[src/rtl/mult_unit_pkg.sv]
// Shared definitions for the sequential multiplier: FSM encodings, default
// operand width and the HI/LO result-mux select codes used by the datapath.
package mult_unit_pkg;

  localparam int MULT_WIDTH = 32;

  typedef enum logic [1:0] {
    MS_IDLE = 2'd0,
    MS_CALC = 2'd1,
    MS_FIN  = 2'd2
  } mult_state_t;

  // Datapath result-mux selects for MFHI / MFLO
  localparam logic [2:0] OUTSEL_HI = 3'd4;
  localparam logic [2:0] OUTSEL_LO = 3'd5;

endpackage

[src/rtl/mult_unit_if.sv]
// Controller <-> multiplier bus. The controller only raises start_mult while
// mult_busy is low; a start seen while busy is dropped, never queued.
interface mult_unit_if
  import mult_unit_pkg::*;
#(
  parameter int WIDTH = MULT_WIDTH
) ();

  logic             start_mult;
  logic             mult_sign;
  logic [WIDTH-1:0] srca;
  logic [WIDTH-1:0] srcb;
  logic [WIDTH-1:0] hi;
  logic [WIDTH-1:0] lo;
  logic             mult_busy;
  logic             mult_done;

  modport master (
    output start_mult, mult_sign, srca, srcb,
    input  hi, lo, mult_busy, mult_done
  );

  modport slave (
    input  start_mult, mult_sign, srca, srcb,
    output hi, lo, mult_busy, mult_done
  );

endinterface

[src/rtl/mult_unit.sv]
// Radix-2 shift-add 32x32 multiplier: signed operands are reduced to
// magnitudes up front and the sign is reapplied to the product in FIN.
module mult_unit
  import mult_unit_pkg::*;
#(
  parameter int WIDTH = MULT_WIDTH
) (
  input  logic        clk,
  input  logic        reset,
  mult_unit_if.slave  bus,
  output mult_state_t dbg_state
);

  localparam int CNT_W = $clog2(WIDTH) + 1;
  localparam int PW    = 2 * WIDTH;

  mult_state_t      state;
  mult_state_t      next_state;
  logic [WIDTH-1:0] mcand;
  logic [WIDTH-1:0] mplier;
  logic [PW-1:0]    acc;
  logic [CNT_W-1:0] count;
  logic             neg;
  logic [WIDTH-1:0] hi_q;
  logic [WIDTH-1:0] lo_q;
  logic             done_q;
  logic [WIDTH:0]   sum;

  // Upper-half add keeps its carry so the right shift below loses nothing
  assign sum = {1'b0, acc[PW-1:WIDTH]} + (mplier[0] ? {1'b0, mcand} : '0);

  always_ff @(posedge clk or posedge reset) begin
    if (reset) state <= MS_IDLE;
    else       state <= next_state;
  end

  always_comb begin
    next_state = state;
    case (state)
      MS_IDLE: if (bus.start_mult) next_state = MS_CALC;
      MS_CALC: if (count == CNT_W'(WIDTH - 1)) next_state = MS_FIN;
      MS_FIN:  next_state = MS_IDLE;
      default: next_state = MS_IDLE;
    endcase
  end

  always_ff @(posedge clk or posedge reset) begin
    if (reset) begin
      mcand  <= '0;
      mplier <= '0;
      acc    <= '0;
      count  <= '0;
      neg    <= 1'b0;
      hi_q   <= '0;
      lo_q   <= '0;
      done_q <= 1'b0;
    end else begin
      done_q <= (state == MS_FIN);
      case (state)
        MS_IDLE: begin
          if (bus.start_mult) begin
            // 0x8000_0000 negates to itself, which is its correct unsigned magnitude
            if (bus.mult_sign) begin
              mcand  <= bus.srca[WIDTH-1] ? (~bus.srca + WIDTH'(1)) : bus.srca;
              mplier <= bus.srcb[WIDTH-1] ? (~bus.srcb + WIDTH'(1)) : bus.srcb;
            end else begin
              mcand  <= bus.srca;
              mplier <= bus.srcb;
            end
            neg   <= bus.mult_sign & (bus.srca[WIDTH-1] ^ bus.srcb[WIDTH-1]);
            acc   <= '0;
            count <= '0;
          end
        end
        MS_CALC: begin
          acc    <= {sum, acc[WIDTH-1:1]};
          mplier <= mplier >> 1;
          count  <= count + CNT_W'(1);
        end
        MS_FIN: begin
          {hi_q, lo_q} <= neg ? (~acc + PW'(1)) : acc;
        end
        default: ;
      endcase
    end
  end

  assign bus.hi        = hi_q;
  assign bus.lo        = lo_q;
  assign bus.mult_done = done_q;
  assign bus.mult_busy = (state != MS_IDLE);
  assign dbg_state     = state;

endmodule

[src/flat_wrapper.sv]
// flat-port wrapper written by rule: the top's interface ports become plain ports
module mult_unit_flat import mult_unit_pkg::*;
#(
  parameter int WIDTH = MULT_WIDTH
)
  (clk, reset, dbg_state, bus_start_mult, bus_mult_sign, bus_srca, bus_srcb, bus_hi, bus_lo, bus_mult_busy, bus_mult_done);
  mult_unit_if #(.WIDTH(WIDTH)) bus_i ();
  input  logic clk;
  input  logic reset;
  output mult_state_t dbg_state;
  input wire logic [$bits(bus_i.start_mult)-1:0] bus_start_mult;
  input wire logic [$bits(bus_i.mult_sign)-1:0] bus_mult_sign;
  input wire logic [$bits(bus_i.srca)-1:0] bus_srca;
  input wire logic [$bits(bus_i.srcb)-1:0] bus_srcb;
  output wire logic [$bits(bus_i.hi)-1:0] bus_hi;
  output wire logic [$bits(bus_i.lo)-1:0] bus_lo;
  output wire logic [$bits(bus_i.mult_busy)-1:0] bus_mult_busy;
  output wire logic [$bits(bus_i.mult_done)-1:0] bus_mult_done;
  assign bus_i.start_mult = bus_start_mult;
  assign bus_i.mult_sign = bus_mult_sign;
  assign bus_i.srca = bus_srca;
  assign bus_i.srcb = bus_srcb;
  assign bus_hi = bus_i.hi;
  assign bus_lo = bus_i.lo;
  assign bus_mult_busy = bus_i.mult_busy;
  assign bus_mult_done = bus_i.mult_done;
  mult_unit #(.WIDTH(WIDTH)) u_core (.clk(clk), .reset(reset), .bus(bus_i), .dbg_state(dbg_state));
endmodule
[config.mk]
export PLATFORM = asap7
export DESIGN_NAME = mult_unit_flat
export DESIGN_NICKNAME = d
export VERILOG_FILES = /design/src/rtl/mult_unit_pkg.sv /design/src/rtl/mult_unit_if.sv /design/src/rtl/mult_unit.sv /design/src/flat_wrapper.sv
export SDC_FILE = /design/constraint.sdc
export NUM_CORES = 1
export LEC_CHECK = 0
export BUFFER_PORTS_ARGS = -buffer_cell BUFx2_ASAP7_75t_R
export CORE_MARGIN = 3
export CORE_UTILIZATION = 35
export CORNER = TC
export DETAILED_ROUTE_END_ITERATION = 6
export PLACE_DENSITY = 0.61
export SLEW_MARGIN = 0
export SYNTH_ARGS = -nofsm -noshare
export SYNTH_HDL_FRONTEND = slang
export SYNTH_SLANG_ARGS = --single-unit
[constraint.sdc]
# times in ps, capacitances in fF
create_clock -name clk -period 722 [get_ports clk]
set_input_delay 36.1 -clock clk [delete_from_list [all_inputs] [get_ports clk]]
set_output_delay 36.1 -clock clk [all_outputs]
set_load 0.5 [all_outputs]
[asap7_excerpts/config.mk]
# Excerpt of asap7/config.mk
# The design's config.mk overrides what is set with ?=.
export DONT_USE_CELLS          = *x1p*_ASAP7* *xp*_ASAP7*
export DONT_USE_CELLS          += SDF* ICG*
export IO_PLACER_H             ?= M4
export IO_PLACER_V             ?= M5
export MIN_ROUTING_LAYER       ?= M2
export MIN_CLK_ROUTING_LAYER   ?= M4
export MAX_ROUTING_LAYER       ?= M7
[asap7_excerpts/tech.lef]
# Excerpt of asap7/lef/asap7_tech_1x_201209.lef
LAYER M2
  TYPE ROUTING ;
  DIRECTION HORIZONTAL ;
  WIDTH 0.018 ;
  PITCH 0.045 0.036 ;
END M2
LAYER M3
  TYPE ROUTING ;
  DIRECTION VERTICAL ;
  PITCH 0.036 ;
  WIDTH 0.018 ;
END M3
LAYER M4
  TYPE ROUTING ;
  DIRECTION HORIZONTAL ;
  PITCH 0.048 ;
  WIDTH 0.024 ;
END M4
LAYER M5
  TYPE ROUTING ;
  DIRECTION VERTICAL ;
  PITCH 0.048 ;
  WIDTH 0.024 ;
END M5
LAYER M6
  TYPE ROUTING ;
  DIRECTION HORIZONTAL ;
  PITCH 0.064 ;
  WIDTH 0.032 ;
END M6
LAYER M7
  TYPE ROUTING ;
  DIRECTION VERTICAL ;
  PITCH 0.064 ;
  WIDTH 0.032 ;
  TYPE ROUTING ;
  DIRECTION VERTICAL ;
END M7
# Excerpt of asap7/lef/asap7sc7p5t_28_R_1x_220121a.lef
SITE asap7sc7p5t
  CLASS CORE ;
  SIZE 0.054 BY 0.270 ;
END asap7sc7p5t
[asap7_excerpts/setRC.tcl]
# Excerpt of asap7/setRC.tcl
# Resistance in kohm and capacitance in fF, per um of wire. Final timing uses extracted values instead.
set_layer_rc -layer M2 -resistance 4.62311E-02 -capacitance 1.84542E-01
set_layer_rc -layer M3 -resistance 3.63251E-02 -capacitance 1.53955E-01
set_layer_rc -layer M4 -resistance 2.03083E-02 -capacitance 1.89434E-01
set_layer_rc -layer M5 -resistance 1.93005E-02 -capacitance 1.71593E-01
set_layer_rc -layer M6 -resistance 1.18619E-02 -capacitance 1.76146E-01
set_layer_rc -layer M7 -resistance 1.25311E-02 -capacitance 1.47030E-01
set_wire_rc -signal -resistance 3.23151E-02 -capacitance 1.73323E-01
set_wire_rc -clock -resistance 5.13971E-02 -capacitance 1.44549E-01
[asap7_excerpts/cells.lib]
/* Parts of the Liberty data used for synthesis and timing (excerpt, values as in the source).
   Cells: for some kinds of gate, the type with the most total area after synthesis of run 1. Some
   cells of the worst setup path after synthesis of run 1 are included. Some of that path's arcs
   have their delay table, with only the index points near the path's slews and loads. Where several
   tables fit an arc's edges, the slowest sets its delay; tables that set no delay on this path are
   left out. The other tables are samples, cut to their first index points. Units and nominal
   conditions, the same in each file, are given once. Other cells, attributes and tables are
   omitted. */
/* asap7/lib/NLDM/asap7sc7p5t_AO_RVT_TT_nldm_211120.lib.gz */
library (asap7sc7p5t_AO_RVT_TT_nldm_211120) {
  delay_model : table_lookup;
  capacitive_load_unit (1,ff);
  leakage_power_unit : "1pW";
  time_unit : "1ps";
  voltage_unit : "1V";
  input_threshold_pct_fall : 50;
  input_threshold_pct_rise : 50;
  nom_temperature : 25;
  nom_voltage : 0.7;
  output_threshold_pct_fall : 50;
  output_threshold_pct_rise : 50;
  slew_lower_threshold_pct_fall : 10;
  slew_lower_threshold_pct_rise : 10;
  slew_upper_threshold_pct_fall : 90;
  slew_upper_threshold_pct_rise : 90;
  operating_conditions (PVT_0P7V_25C) {
    process : 1;
    temperature : 25;
    voltage : 0.7;
  }
  lu_table_template (delay_template_7x7_x1) {
    variable_1 : input_net_transition;
    variable_2 : total_output_net_capacitance;
  }
  cell (AO21x1_ASAP7_75t_R) {
    area : 0.08748;
    leakage_power () {
      value : 121.333;
    }
    pin (Y) {
      direction : output;
      function : "(A1 * A2) + (B)";
      timing () {
        related_pin : "A2";
        timing_sense : positive_unate;
        timing_type : combinational;
        cell_fall (delay_template_7x7_x1) {
          index_1 ("5, 10, 20, 40");
          index_2 ("1.44, 2.88, 5.76");
          values ( \
            "21.9158, 27.1458, 36.7926", \
            "23.341, 28.467, 38.1198", \
            "26.3504, 31.5679, 41.2373", \
            "31.4172, 36.8163, 46.514" \
          );
        }
      }
    }
    pin (A1) {
      direction : input;
      capacitance : 0.556025;
      rise_capacitance : 0.556025;
      fall_capacitance : 0.547479;
    }
    pin (A2) {
      direction : input;
      capacitance : 0.57002;
      rise_capacitance : 0.57002;
      fall_capacitance : 0.56961;
    }
    pin (B) {
      direction : input;
      capacitance : 0.570737;
      rise_capacitance : 0.56451;
      fall_capacitance : 0.570737;
    }
  }
  cell (AO31x2_ASAP7_75t_R) {
    area : 0.23328;
    pin (Y) {
      direction : output;
      function : "(A1 * A2 * A3) + (B)";
      timing () {
        related_pin : "A1";
        timing_sense : positive_unate;
        timing_type : combinational;
        cell_fall (delay_template_7x7_x1) {
          index_1 ("20, 40");
          index_2 ("1.44, 2.88, 5.76");
          values ( \
            "21.9419, 24.963, 30.1623", \
            "25.7591, 28.8925, 34.2236" \
          );
        }
      }
    }
    pin (A1) {
      direction : input;
      capacitance : 1.10756;
      rise_capacitance : 1.09548;
      fall_capacitance : 1.10756;
    }
    pin (A2) {
      direction : input;
      capacitance : 1.03094;
      rise_capacitance : 1.03094;
      fall_capacitance : 1.02899;
    }
    pin (A3) {
      direction : input;
      capacitance : 1.02065;
      rise_capacitance : 1.02065;
      fall_capacitance : 1.01781;
    }
    pin (B) {
      direction : input;
      capacitance : 0.911775;
      rise_capacitance : 0.911775;
      fall_capacitance : 0.910546;
    }
  }
}
/* asap7/lib/NLDM/asap7sc7p5t_INVBUF_RVT_TT_nldm_220122.lib.gz */
library (asap7sc7p5t_INVBUF_RVT_TT_nldm_211120) {
  lu_table_template (delay_template_7x7_x1) {
    variable_1 : input_net_transition;
    variable_2 : total_output_net_capacitance;
  }
  cell (BUFx2_ASAP7_75t_R) {
    area : 0.0729;
    pin (Y) {
      direction : output;
      function : "A";
      timing () {
        related_pin : "A";
        timing_sense : positive_unate;
        timing_type : combinational;
        cell_rise (delay_template_7x7_x1) {
          index_1 ("5, 10, 20, 40, 80");
          index_2 ("5.76, 11.52, 23.04");
          values ( \
            "26.5415, 38.1179, 60.9729", \
            "28.3809, 39.8884, 62.7182", \
            "31.5351, 43.0399, 65.9169", \
            "37.1229, 48.6769, 71.4952", \
            "44.615, 56.2311, 79.1033" \
          );
        }
      }
    }
    pin (A) {
      direction : input;
      capacitance : 0.534279;
      rise_capacitance : 0.534279;
      fall_capacitance : 0.53423;
    }
  }
}
/* asap7/lib/NLDM/asap7sc7p5t_SEQ_RVT_TT_nldm_220123.lib */
library (asap7sc7p5t_SEQ_RVT_TT_nldm_220123) {
  lu_table_template (delay_template_7x7) {
    variable_1 : input_net_transition;
    variable_2 : total_output_net_capacitance;
  }
  power_lut_template (passive_power_template_7x1) {
    variable_1 : input_transition_time;
  }
  cell (DFFASRHQNx1_ASAP7_75t_R) {
    area : 0.37908;
    leakage_power () {
      value : 288.555;
    }
    pin (QN) {
      direction : output;
      function : "IQN";
      timing () {
        related_pin : "CLK";
        timing_sense : non_unate;
        timing_type : rising_edge;
        cell_rise (delay_template_7x7) {
          index_1 ("5, 10, 20");
          index_2 ("0.72, 1.44, 2.88");
          values ( \
            "51.286, 56.4726, 65.0016", \
            "53.0107, 58.1956, 66.7304", \
            "56.3661, 61.5683, 70.0939" \
          );
        }
      }
    }
    pin (CLK) {
      direction : input;
      capacitance : 0.462899;
      rise_capacitance : 0.462899;
      fall_capacitance : 0.461096;
      internal_power () {
        when : "(!D * !RESETN * !SETN * !QN)";
        rise_power (passive_power_template_7x1) {
          index_1 ("5, 10");
          values ( \
            "0.267014, 0.264108" \
          );
        }
      }
    }
    pin (D) {
      direction : input;
      capacitance : 0.561679;
      rise_capacitance : 0.561679;
      fall_capacitance : 0.558755;
    }
    pin (RESETN) {
      direction : input;
      capacitance : 0.73979;
      rise_capacitance : 0.73979;
      fall_capacitance : 0.737324;
    }
    pin (SETN) {
      direction : input;
      capacitance : 1.07945;
      rise_capacitance : 1.07724;
      fall_capacitance : 1.07945;
    }
    ff (IQN,IQNN) {
      clear : "!SETN";
      clocked_on : "CLK";
      next_state : "!D";
      preset : "!RESETN";
    }
  }
}
/* asap7/lib/NLDM/asap7sc7p5t_SIMPLE_RVT_TT_nldm_211120.lib.gz */
library (asap7sc7p5t_SIMPLE_RVT_TT_nldm_211120) {
  lu_table_template (delay_template_7x7_x1) {
    variable_1 : input_net_transition;
    variable_2 : total_output_net_capacitance;
  }
  cell (FAx1_ASAP7_75t_R) {
    area : 0.20412;
    pin (CON) {
      direction : output;
      function : "(!A * !B) + (!A * !CI) + (!B * !CI)";
      timing () {
        related_pin : "B";
        timing_sense : negative_unate;
        timing_type : combinational;
        when : "(!A * CI)";
        cell_rise (delay_template_7x7_x1) {
          index_1 ("20, 40");
          index_2 ("1.44, 2.88, 5.76");
          values ( \
            "31.0582, 42.4856, 65.0766", \
            "37.3889, 48.8179, 71.462" \
          );
        }
      }
    }
    pin (SN) {
      direction : output;
      function : "(A * B * !CI) + (A * !B * CI) + (!A * B * CI) + (!A * !B * !CI)";
    }
    pin (A) {
      direction : input;
      capacitance : 1.82696;
      rise_capacitance : 1.82329;
      fall_capacitance : 1.82696;
    }
    pin (B) {
      direction : input;
      capacitance : 1.99671;
      rise_capacitance : 1.99586;
      fall_capacitance : 1.99671;
    }
    pin (CI) {
      direction : input;
      capacitance : 1.49446;
      rise_capacitance : 1.4923;
      fall_capacitance : 1.49446;
    }
  }
  cell (NAND3x1_ASAP7_75t_R) {
    area : 0.16038;
    pin (Y) {
      direction : output;
      function : "(!A) + (!B) + (!C)";
      timing () {
        related_pin : "A";
        timing_sense : negative_unate;
        timing_type : combinational;
        cell_rise (delay_template_7x7_x1) {
          index_1 ("10, 20");
          index_2 ("0.72, 1.44, 2.88");
          values ( \
            "11.3583, 14.5689, 20.5383", \
            "14.7133, 18.0417, 23.9237" \
          );
        }
      }
    }
    pin (A) {
      direction : input;
      capacitance : 1.29358;
      rise_capacitance : 1.29249;
      fall_capacitance : 1.29358;
    }
    pin (B) {
      direction : input;
      capacitance : 1.26033;
      rise_capacitance : 1.26033;
      fall_capacitance : 1.20717;
    }
    pin (C) {
      direction : input;
      capacitance : 1.208;
      rise_capacitance : 1.208;
      fall_capacitance : 1.14982;
    }
  }
  cell (NOR3x1_ASAP7_75t_R) {
    area : 0.16038;
    pin (Y) {
      direction : output;
      function : "(!A * !B * !C)";
      timing () {
        related_pin : "C";
        timing_sense : negative_unate;
        timing_type : combinational;
        cell_fall (delay_template_7x7_x1) {
          index_1 ("80, 160");
          index_2 ("0.72, 1.44");
          values ( \
            "30.9844, 35.3639", \
            "42.6988, 48.478" \
          );
        }
      }
    }
    pin (A) {
      direction : input;
      capacitance : 1.31584;
      rise_capacitance : 1.31584;
      fall_capacitance : 1.31276;
    }
    pin (B) {
      direction : input;
      capacitance : 1.27821;
      rise_capacitance : 1.22697;
      fall_capacitance : 1.27821;
    }
    pin (C) {
      direction : input;
      capacitance : 1.2352;
      rise_capacitance : 1.17855;
      fall_capacitance : 1.2352;
    }
  }
  cell (XNOR2x2_ASAP7_75t_R) {
    area : 0.16038;
    leakage_power () {
      value : 236.537;
    }
    pin (Y) {
      direction : output;
      function : "(A * B) + (!A * !B)";
    }
    pin (A) {
      direction : input;
      capacitance : 0.972655;
      rise_capacitance : 0.968393;
      fall_capacitance : 0.972655;
    }
    pin (B) {
      direction : input;
      capacitance : 0.940348;
      rise_capacitance : 0.940348;
      fall_capacitance : 0.83577;
    }
  }
}
Yosys cells after proc, flatten, opt, wreduce, memory -nomap -nowiden
Cells that the tools add are included.

cells by class
  add/sub/neg operators = 5
  equality and inequality tests = 5
  multiplexer cells = 15
  bitwise operators = 5
  reduce and logical (&&, ||, !) cells = 6

operators by type and width
  kind                     count
  $mux W32                 6
  $mux W64                 2
  $pmux W64 S2             1
  $add A32 B1 Y32 const B  2
  $add A64 B1 Y64 const B  1
  $not A32 Y32             2
  $not A64 Y64             1
  $pmux W32 S2             1
  $add A32 B33 Y33         1
  $pmux W6 S2              1
  $add A6 B1 Y6 const B    1
  $eq A6 B5 Y1 const B     1
  $mux W6                  1
  $reduce_and A2 Y1        3
  $mux W2                  2
  $pmux W2 S2              1
  $reduce_bool A2 Y1       2
  $eq A2 B1 Y1 const B     1
  $eq A2 B2 Y1 const B     1
  $logic_not A2 Y1         1
  $ne A2 B1 Y1 const B     1
  $ne A2 B2 Y1 const B     1
  $and A1 B1 Y1            1
  $xor A1 B1 Y1            1

storage, ports and cells
  bits in registers = 202
  output and inout bits = 68
  word-level logic and storage cells = 45

Longest topological paths before layout
Gate-level depths: netlist of run 1.

  depth in word-level cells = 6
  gate-level depth with buffers = 16

Worst setup path before layout of run 1
No wires, ideal clock.

  path type = flip-flop to flip-flop
  from = register u_core.mplier[0]
  to = register u_core.acc[57]
  data arrival time = 588.0 ps
  data required time = 693.5 ps
  slack = 105.6 ps
  cell stages (with the launch flop) = 17
  path buffers = 6
  period minus slack after synthesis = 616.4 ps
  path through = DFFASRHQNx1 BUFx2 BUFx3 BUFx2 BUFx3 BUFx2 BUFx2 NOR2x1 FAx1 NOR3x1 AO221x1 AO31x2 AO21x1 AO21x1 AO21x1 AO21x1 NAND3x1

between the ends
  word-level cells in the longest chain between the ends = 3

ends and longest elaborated chain
  element                   RTL line         source
  start: declaration        mult_unit.sv:20  logic [WIDTH-1:0] mplier;
  start signal: assignment  mult_unit.sv:65  mplier <= bus.srcb[WIDTH-1] ? (~bus.srcb + WIDTH'(1)) : bus.srcb;
  start signal: assignment  mult_unit.sv:68  mplier <= bus.srcb;
  start signal: assignment  mult_unit.sv:77  mplier <= mplier >> 1;
  $mux W32                  mult_unit.sv:30  assign sum = {1'b0, acc[PW-1:WIDTH]} + (mplier[0] ? {1'b0, mcand} : '0);
  $add A32 B33 Y33          mult_unit.sv:30
  $pmux W64 S2              mult_unit.sv:59  case (state)
  end signal: assignment    mult_unit.sv:76  acc <= {sum, acc[WIDTH-1:1]};
  end: declaration          mult_unit.sv:21  logic [PW-1:0] acc;

Every way passes these cells.
A chain may end at the register's enable or synchronous reset.

Worst setup path after layout of run 1
  from = register u_core.mplier[0]
  to = register u_core.acc[62]

Same word-level chain as after synthesis.

Use of the excerpt's cells after synthesis of run 1
instances and area
  library cell      count  total area (um^2)
  DFFASRHQNx1       202    76.574
  XNOR2x2           109    17.481
  AO21x1            153    13.384
  BUFx2             120    8.748
  AO31x2            8      1.866
  NAND3x1           5      0.802
  NOR3x1            2      0.321
  FAx1              1      0.204
  other types (31)  954    96.607
  all cells         1554   215.988

Worst setup path after synthesis of run 1, arc by arc
No wires, ideal clock.

launch
  path type = flip-flop to flip-flop
  clock arrival at the launching flip-flop = 0.0 ps

arc by arc
  library cell  arc        edges         input transition (ps)  fanout  output load (fF)  arc delay (ps)  output arrival (ps)
  DFFASRHQNx1   CLK -> QN  rise -> rise  0.0                    1       0.53              48.2            48.2
  BUFx2         A -> Y     rise -> rise  17.2                   9       6.85              32.8            81.1
  BUFx3         A -> Y     rise -> rise  33.6                   10      9.16              35.3            116.3
  BUFx2         A -> Y     rise -> rise  31.1                   10      8.07              39.3            155.6
  BUFx3         A -> Y     rise -> rise  39.1                   10      9.36              37.0            192.6
  BUFx2         A -> Y     rise -> rise  31.8                   10      8.91              41.1            233.8
  BUFx2         A -> Y     rise -> rise  42.7                   10      7.65              41.4            275.2
  NOR2x1        A -> Y     rise -> fall  37.5                   2       2.55              25.9            301.0
  FAx1          B -> CON   fall -> rise  28.1                   4       3.94              53.4            354.4
  NOR3x1        C -> Y     rise -> fall  87.1                   1       0.48              30.5            385.0
  AO221x1       C -> Y     fall -> fall  28.7                   2       2.08              41.4            426.3
  AO31x2        A1 -> Y    fall -> fall  21.2                   3       2.53              24.5            450.8
  AO21x1        A2 -> Y    fall -> fall  12.9                   5       3.82              32.5            483.3
  AO21x1        A1 -> Y    fall -> fall  29.7                   3       2.58              34.4            517.7
  AO21x1        A1 -> Y    fall -> fall  22.0                   3       2.36              31.4            549.1
  AO21x1        A1 -> Y    fall -> fall  20.4                   1       1.29              27.0            576.1
  NAND3x1       A -> Y     fall -> rise  13.8                   1       0.56              11.9            588.0

end of the path
  data arrival time = 588.0 ps
  data required time = 693.5 ps
  slack = 105.6 ps

==> results of run 1 <==
-- final cells by class --
class	instances	area share (%)
tie	202	3.68
clock inverter	2	0.188
timing repair buffer	180	5.64
inverter	108	1.99
tap	182	2.21
sequential	202	31.9
multi-input combinational	1121	52.3
clock buffer	21	2.14
-- worst register-to-register path, stage delays in order, from the launching register on --
cell and delay (ps):
DFFASRHQNx1 76, BUFx3 85, OR3x1 56, AND4x1 41
AND3x1 28, AO221x1 41, AO22x1 42, AOI211x1 38
OA211x2 42, AO221x1 31
-- path summary, 6_finish.rpt --
| path | startpoint | end | slack, ps | cells after the start |
|---|---|---|---|---|
| max | u_core.mplier[0] | u_core.acc[62] | 236 | 9 |
| min | reset | u_core.acc[0] | 4 | 4 |
| max reg2reg | u_core.mplier[0] | u_core.acc[62] | 236 | 9 |
| min reg2reg | u_core.mplier[1] | u_core.mplier[1] | 55 | 1 |
| max in group asynchronous | reset | u_core.bus.hi[0] | 521 | 5 |
| min in group clk | bus_srca[10] | u_core.mcand[10] | 6 | 3 |
-- registers in the layout, summed over array words and instances (netlist names) --
signal,flops
u_core.bus.mult_done,1
u_core.mplier,32
u_core.mcand,32
u_core.bus.lo,32
u_core.bus.hi,32
u_core.acc,64
u_core.dbg_state,2
u_core.neg,1
u_core.count,6
-- synthesized netlist by cell type --
| cell type | instances |
|---|---|
| INVx1 | 108 |
| AND2x2 | 127 |
| AND5x1 | 8 |
| OA221x2 | 1 |
| AOI211x1 | 13 |
| FAx1 | 1 |
| AOI21x1 | 23 |
| OA21x2 | 83 |
| AO22x1 | 2 |
| AO221x1 | 27 |
| AO31x2 | 8 |
| OAI21x1 | 49 |
| NOR3x1 | 2 |
| OAI22x1 | 49 |
| DFFASRHQNx1 | 202 |
| AO211x2 | 3 |
| OA31x2 | 1 |
| OR4x1 | 14 |
| NAND2x1 | 73 |
| AOI22x1 | 14 |
| AND3x1 | 61 |
| OR2x2 | 28 |
| OA22x2 | 5 |
| AOI221x1 | 2 |
| NOR2x1 | 55 |
| OR5x1 | 6 |
| MAJx2 | 12 |
| AO21x1 | 153 |
| XNOR2x2 | 109 |
| BUFx3 | 2 |
| TIEHIx1 | 1 |
| OR3x1 | 53 |
| OA211x2 | 7 |
| AND5x2 | 1 |
| BUFx2 | 120 |
| XOR2x2 | 52 |
| AO32x1 | 33 |
| NAND3x1 | 5 |
| AND4x1 | 41 |
-- stage by stage --
step	cells	total power, mW	hold slack [ps]	area, um2	worst slack (ps)
CTS	2017	2.61	0.234	240	238
global route	2018	2.71	0.724	240	225
floorplan	1755	2.17	45.7	225	106
global placement	1963	2.32	55.5	232	246
finish	2018	2.61	4.18	240	236
detailed placement	1963	2.34	56.0	232	241
-- per-layer routing --
| layer | share of wire [%] | vias to the layer above | global-route usage, % |
|---|---|---|---|
| M4 | 8.5 | 102 | 1.47 |
| M1 | - | 5771 | - |
| M7 | 0 | - | 0 |
| M5 | 3.8 | 0 | 1.65 |
| M2 | 41 | 8692 | 14.5 |
| M3 | 46 | 724 | 11.3 |
| M6 | 0 | 0 | 0 |
-- kinds of logic (layout without fill, tap and decap cells) --
kind of cell / count (synthesis) / after routing / share of synthesized area [%]
and+or+nand+nor: 474 / 474 / 20.1
AOI/OAI and AO/OA: 473 / 473 / 25.3
buffers and inverters: 230 / 311 / 6.32
DFF: 202 / 202 / 35.5
xor gates and xnor gates: 161 / 161 / 12.0
adders and majority gates: 13 / 13 / 0.824
other: 1 / 202 / 0.0203
-- power by group --
group,internal (mW),total (mW),switching [mW]
sequential,0.504,0.732,0.227
clock,0.150,0.272,0.122
combinational,0.865,1.61,0.741
total,1.52,2.61,1.09
==> flow_metrics.py, run 1 <==
metrics = {
    "status": {
        "status": "completed",
    },
    "setup_path": {
        "crit_arrival_ps": 561,
        "required_ps": 798,
        "cp_top_family": "compound AO/OA/AOI/OAI gates",
        "crit_top_cell": "AO221x1",
        "critPathMaxFanout": 51,
        "cp_num_buf_inv": 1,
        "path_class": "reg2reg",
        "critPathSlowestCell": "BUFx3",
        "endpoint_kind": "register",
        "cp_cell_sequence": "BUFx3, OR3x1, AND4x1, AND3x1, AO221x1, AO22x1, AOI211x1, OA211x2, AO221x1",
        "slowest_delay_ps": 83,
        "startpoint_type": "register",
    },
    "route": {
        "drc_errors": 0,
        "wl_m4_um": 414,
        "drt_iter0_drc": 432,
        "drt-m2-wl_um": 2020,
        "vias_per_cell": 7.58,
        "final_antenna_net_count": 0,
        "drt-total-wl_um": 4880,
        "wl_m3_um": 2260,
        "firstDrtPassIters": 4,
        "post_drt_wl_per_cell_um": 2.42,
        "num_vias": 15300,
    },
    "synth": {
        "synth.largest_area_cell": "DFFASRHQNx1",
        "synth_area_leaders": "DFFASRHQNx1 (35%), XNOR2x2 (8.1%), AO21x1 (6.2%)",
        "synth_top_area_share_pct": 35.5,
        "yosys_warnings": 1,
        "syn_area_um2": 216,
        "synth_cell_types": 39,
        "ys_ff_latch": 202,
        "synth_area_per_cell_um2": 0.139,
        "ys_seq_area_share_pct": 35.5,
        "syn_inst": 1554,
    },
    "finish": {
        "multi_input_area_um2": 126,
        "seq_area_um2": 76.6,
        "fin_util_pct": 39.5,
        "area_growth_pct": 11.3,
        "fillers": 2976,
        "layout-drive-gt1-share_pct": 35.0,
        "diodes": 0,
        "fin_nets": 1898,
        "layout_common_cells": "DFFASRHQNx1 (202), TIEHIx1 (202), BUFx2 (170)",
    },
    "grt": {
        "grt_first_pass_wirelength_um": 7500,
        "gr-total-overflow": 0,
        "grt_max_degree": 88,
        "grt_use_total_pct": 5.93,
        "grt_pass1_vias": 13700,
    },
    "clock_network": {
        "cts_tree": "built",
        "cts_setup_buffers": 0,
        "ctsResizeCount": 0,
        "cts_max_level": 1,
        "clk_pin_slew_ps": 14,
        "clock_latency_ps": 83,
        "cts_sinks": 202,
        "cts_buffers": 14,
        "hold_buffers": 31,
        "clockBufferDepth": 3,
        "clock-root-buffer": "BUFx8",
    },
    "pwr": {
        "power_density_nw_per_um2": 10900,
        "cellLeakagePower_nw": 171,
        "ir_drop_mv": 2.72,
    },
    "placement": {
        "place_congestion": 0.565,
        "hpwl_um": 3690,
        "io_buffers": 135,
    },
    "timing": {
        "tightest_slew_ps": 260,
        "finalMaxSlewViolations": 0,
        "finalSetupViolCount": 0,
        "fin_crit_sh_pct": 67.3,
        "rsz0062_at_grt": "no",
        "fmax_mhz": 2060,
        "min_period_ps": 486,
        "hold_violations": 0,
        "relSlewSlack_pct": 18.8,
        "tns_ps": 0,
        "fin_worst_skew_ps": 7.39,
    },
    "die": {
        "die_area_um2": 951,
        "initial_utilization_pct": 35.5,
        "ios": 136,
        "die_h_um": 30.8,
        "rows": 91,
        "coreArea_um2": 609,
        "die_w_um": 30.8,
    },
    "job": {
        "cap_violations": 0,
    },
    "worst_hold_path": {
        "holdCritPathClass": "in2async",
    },
}
(Power assumes the default switching activity.)
==> run 2, diff against run 1 <==
PLACE_DENSITY = 0.63   (was 0.61)
clock period = 440 ps   (was 722 ps; I/O delays follow)
==> flow_metrics.py, run 2 (synthesized netlist as in run 1, its figures left out) <==
metrics = {
    "clock_network": {
        "cts_tree": "built",
        "clk_pin_slew_ps": 15,
        "clock_latency_ps": 82,
        "cts_buffers": 13,
        "cts_max_level": 1,
        "cts_sinks": 202,
        "clockBufferDepth": 3,
        "clock-root-buffer": "BUFx8",
    },
    "pwr": {
        "ir_drop_mv": 5.34,
        "sw_frac_of_total_pct": 41.5,
        "power_density_nw_per_um2": 17500,
        "cellLeakagePower_nw": 181,
        "power.net_switching_mw": 1.80,
        "seqPwrFrac_pct": 26.5,
        "internal_power_mw": 2.54,
        "power_frac_comb_pct": 64.0,
        "pwr-share-clk_pct": 9.5,
    },
    "timing": {
        "fmax_mhz": 2320,
        "hold_violations": 0,
        "min_period_ps": 431,
        "tightest_slew_ps": 278,
        "relSlewSlack_pct": 13.1,
        "rsz0062_at_grt": "no",
        "finalSetupViolCount": 0,
        "finalMaxSlewViolations": 0,
        "fin_crit_sh_pct": 97.9,
        "fin_worst_skew_ps": 7.59,
        "setup_ws_ps": 9.25,
    },
    "finish": {
        "diodes": 0,
        "top_register": "u_core.acc",
        "multi_input_area_um2": 126,
        "layout_common_cells": "BUFx2 (223), DFFASRHQNx1 (202), TIEHIx1 (202)",
        "mostFrequentLayoutCell": "BUFx2",
        "fillers": 2939,
        "layoutNonFillerInstCount": 2112,
        "fin_nets": 1994,
        "area_growth_pct": 14.7,
        "seq_area_um2": 76.6,
        "layout-drive-gt1-share_pct": 38.3,
        "largest_reg_flops": 64,
        "fin_util_pct": 40.7,
    },
    "setup_path": {
        "endpoint_kind": "register",
        "crit_arrival_ps": 502,
        "path_class": "reg2reg",
        "critPathSlowestCell": "DFFASRHQNx1",
        "slowest_delay_ps": 68,
        "required_ps": 511,
        "crit_top_cell": "AND2x2",
        "cp_cell_sequence": "BUFx10, BUFx3, NOR2x1, XNOR2x2, AND2x2, AND2x2, AO221x1, AO21x1, OR3x1, AO32x1",
        "startpoint_type": "register",
        "critPathMaxFanout": 59,
    },
    "route": {
        "drt-m2-wl_um": 2050,
        "num_vias": 15700,
        "wl_m3_um": 2290,
        "drt_iter0_drc": 399,
        "post_drt_wl_per_cell_um": 2.34,
        "firstDrtPassIters": 4,
        "wl_m4_um": 415,
        "drc_errors": 0,
        "final_antenna_net_count": 0,
        "drt-total-wl_um": 4950,
        "vias_per_cell": 7.43,
    },
    "placement": {
        "place_congestion": 0.582,
        "io_buffers": 135,
        "preCtsSetupSlack_ps": 8.70,
        "hpwl_um": 3760,
        "dp.cells": 2004,
    },
    "status": {
        "status": "completed",
    },
    "grt": {
        "m3_usage_pct": 11.6,
        "gr-total-overflow": 0,
        "grt_use_total_pct": 6.02,
        "grt_max_degree": 88,
        "grt_first_pass_wirelength_um": 7650,
        "grt_pass1_vias": 14000,
        "use_m4_pct": 1.12,
        "top_usage_layer": "M2",
        "use_m2_pct": 14.9,
    },
    "die": {
        "die_h_um": 30.8,
        "coreArea_um2": 609,
        "ios": 136,
        "die_w_um": 30.8,
        "rows": 91,
        "die_area_um2": 951,
        "initial_utilization_pct": 35.5,
    },
    "worst_hold_path": {
        "holdCritPathClass": "in2reg",
    },
    "job": {
        "cap_violations": 0,
    },
}
run 2: changes by cell type in the layout (fill, tap and decap cells not counted), sizes merged:
cell and change:
CKINVDC -1, INV +1, BUF +94
run 2: power by group through the flow:
stage | clock network, mW | registers (mW) | logic [mW]
floorplan | 0 | 1.00 | 2.59
global placement | 0 | 1.16 | 2.73
detailed placement | 0 | 1.16 | 2.74
CTS | 0.417 | 1.15 | 2.77
global route | 0.431 | 1.17 | 2.90
finish | 0.410 | 1.15 | 2.78
run 2: timing repair:
item | CTS | global route
gates resized for setup | 0 | 0
setup buffers | 0 | 1
hold buffers | 86 | 1
endpoints found under the hold margin | 140 | 4
setup endpoints to repair | 0 | 11
run 2: per-stage QoR:
step                total power [mW]  cell area [um2]  hold WS, ps  setup TNS, ps
floorplan                       3.60              226         31.6           -439
global route                    4.51              248         2.59              0
CTS                             4.33              248        0.161              0
finish                          4.34              248         5.40              0
global placement                3.88              237         54.3              0
detailed placement              3.91              237         55.4              0
run 2: layout make-up:
class	count	area share [%]
multi-input combinational	1121	50.8
sequential	202	30.9
timing repair buffer	277	8.73
tie	202	3.57
tap	182	2.14
inverter	108	1.94
clock buffer	18	1.85
clock inverter	2	0.0765
run 2: worst max-delay path, delay by kind of cell, from the launching register on:
kind | cells | cell delay, ps
xor gates and xnor gates | 1 | 43
DFF | 1 | 68
buffers and inverters | 2 | 94
AOI/OAI and AO/OA | 3 | 87
and+or+nand+nor | 4 | 97
run 2: final timing paths:
kind | slack [ps] | startpoint | cells after the start | end
min in group asynchronous | 8 | reset | 5 | u_core.acc[0]
max in group asynchronous | 257 | reset | 6 | u_core.mcand[29]
worst max register to register | 9 | u_core.mplier[0] | 10 | u_core.acc[60]
worst max-delay path | 9 | u_core.mplier[0] | 10 | u_core.acc[60]
worst min register to register | 55 | u_core.mplier[21] | 1 | u_core.mplier[21]
worst min-delay path | 5 | bus_srca[31] | 4 | u_core.neg
run 2: routing by layer:
metal / up-vias / part of all wire, %
M5: 0 / 4.0
M7: - / 0
M4: 121 / 8.4
M6: 0 / 0
M1: 5961 / -
M3: 816 / 46
M2: 8797 / 41
==> run 3, diff against run 2 <==
clock period = 364 ps   (was 440 ps; I/O delays follow)
==> flow_metrics.py, run 3 (synthesized netlist as in run 1, its figures left out) <==
metrics = {
    "timing": {
        "fin_worst_skew_ps": 7.45,
        "fin_crit_sh_pct": 108,
        "rsz0062_at_grt": "yes",
        "finalMaxSlewViolations": 0,
        "finalSetupViolCount": 22,
        "fmax_mhz": 2540,
        "relSlewSlack_pct": 16.1,
        "min_period_ps": 393,
        "setup_ws_ps": -29.2,
        "tightest_slew_ps": 269,
        "holdWs_ps": 2.93,
        "hold_violations": 0,
    },
    "clock_network": {
        "cts_max_level": 1,
        "cts_buffers": 14,
        "cts_tree": "built",
        "clk_pin_slew_ps": 18,
        "clock_latency_ps": 84,
        "clockBufferDepth": 3,
        "cts_sinks": 202,
        "clock-root-buffer": "BUFx8",
    },
    "route": {
        "drc_errors": 0,
        "drt-total-wl_um": 5200,
        "vias_per_cell": 7.16,
        "drt_iter0_drc": 345,
        "num_vias": 16600,
        "firstDrtPassIters": 4,
        "final_antenna_net_count": 0,
        "post_drt_wl_per_cell_um": 2.25,
    },
    "setup_path": {
        "timing.rr.end": "u_core.acc[51]",
        "critPathSlowestCell": "DFFASRHQNx1",
        "path_class": "reg2reg",
        "r2r_cells": 12,
        "cp-startpoint": "u_core.acc[32]",
        "slowest_delay_ps": 61,
        "cp_top_family": "compound AO/OA/AOI/OAI gates",
        "r2r_start": "u_core.acc[32]",
        "startpoint_type": "register",
        "endpoint_kind": "register",
        "cp_num_buf_inv": 1,
        "required_ps": 423,
        "reg2reg_slack_ps": -29,
        "crit_arrival_ps": 452,
        "crit_top_cell": "AO31x2",
        "critPathMaxFanout": 5,
        "cp_cell_sequence": "OR2x2, NOR2x2, FAx1, BUFx3, AOI221x1, AO221x1, AO31x2, AO21x2, AO31x2, AO21x1, XNOR2x2, OAI22x1",
    },
    "grt": {
        "grt_pass1_vias": 15000,
        "grt_use_total_pct": 6.33,
        "grt_first_pass_wirelength_um": 8050,
        "grt_max_degree": 82,
        "gr-total-overflow": 0,
    },
    "finish": {
        "largest_reg_flops": 64,
        "layout-drive-gt1-share_pct": 45.0,
        "layout_common_cells": "BUFx2 (237), BUFx3 (211), DFFASRHQNx1 (202), TIEHIx1 (202), AO21x1 (150)",
        "diodes": 0,
        "fillers": 3010,
        "seq_area_um2": 76.6,
        "fin_nets": 2190,
        "top_register": "u_core.acc",
        "multi_input_area_um2": 127,
        "area_growth_pct": 24.5,
        "layoutNonFillerInstCount": 2311,
        "mostFrequentLayoutCell": "BUFx2",
    },
    "worst_hold_path": {
        "hold_path_end": "u_core.mplier[18]",
        "holdCritPathClass": "in2reg",
        "hp-start": "bus_srcb[18]",
        "min_path_cells": 5,
    },
    "die": {
        "coreArea_um2": 609,
        "rows": 91,
        "ios": 136,
        "die_h_um": 30.8,
        "die_w_um": 30.8,
        "die_area_um2": 951,
        "initial_utilization_pct": 35.5,
    },
    "placement": {
        "io_buffers": 135,
        "dp.cells": 2161,
        "place_congestion": 0.580,
        "hpwl_um": 4030,
    },
    "status": {
        "violations": "setup timing",
        "status": "finished, violations left",
    },
    "pwr": {
        "power_density_nw_per_um2": 22100,
        "ir_drop_mv": 6.55,
        "cellLeakagePower_nw": 209,
    },
    "job": {
        "cap_violations": 0,
    },
}
[run 3: cell types whose count changed in the layout (fill, tap and decap cells not counted), sizes merged]
| cell | delta |
|---|---|
| BUF | +198 |
| CKINVDC | +2 |
| INV | -1 |
[run 3: power breakdown]
part	switching (mW)	internal [mW]
sequential	0.279	0.999
combinational	1.82	2.30
clock	0.245	0.313
total	2.34	3.61
[run 3: worst min-delay path, cell delays in order]
cell,delay [ps]
BUFx2,13
BUFx2,17
XNOR2x2,22
AO221x1,23
OAI21x1,8
[run 3: final cells by class]
| cell class | count | share of cell area, % |
|---|---|---|
| multi-input cells | 1121 | 47.4 |
| flip-flops and latches | 202 | 28.5 |
| repair buffers | 472 | 14.8 |
| tie cells | 202 | 3.29 |
| clock buffers | 21 | 2.00 |
| well taps | 182 | 1.97 |
| inverters | 108 | 1.78 |
| clock inverters | 3 | 0.287 |
[run 3: metrics by stage]
stage / area, um2 / util [%] / TNS [ps] / total power, mW / worst slack [ps]
2_1_floorplan: 227 / - / -1734 / 4.35 / -127
3_3_place_gp: 252 / 41.3 / -457 / 5.20 / -28.1
3_5_place_dp: 252 / 41.3 / -580 / 5.24 / -34.0
4_1_cts: 268 / 44.0 / -305 / 5.91 / -28.4
5_1_grt: 269 / 44.2 / -610 / 6.17 / -39.8
6_report: 269 / 44.2 / -369 / 5.95 / -29.2
[run 3: repair_timing]
item | 4_1_cts | 5_1_grt
cloned | 2 | 0
setup buffers | 16 | 7
pin swaps | 24 | 20
setup endpoints to repair | 39 | 27
resized for setup | 18 | 9
hold endpoints to repair | 144 | 0
hold buffers | 101 | 0
[run 3: how the worst max path moves through the flow]
stage | end | slack (ps) | cells after the start
final | u_core.acc[51] | -29 | 12
after detailed placement | u_core.acc[57] | -34 | 12
after CTS | u_core.acc[51] | -28 | 12
after global placement | u_core.acc[57] | -28 | 12
after global routing | u_core.acc[47] | -40 | 12
after floorplan | u_core.acc[57] | -127 | 16
[run 3: layer usage]
| metal | track usage (%) | up-vias | wire, um |
|---|---|---|---|
| M7 | 0 | - | 0 |
| M6 | 0 | 0 | 0 |
| M5 | 1.54 | 0 | 191 |
| M4 | 1.31 | 112 | 423 |
| M3 | 12.6 | 794 | 2480 |
| M2 | 15.3 | 9288 | 2110 |
| M1 | - | 6356 | - |
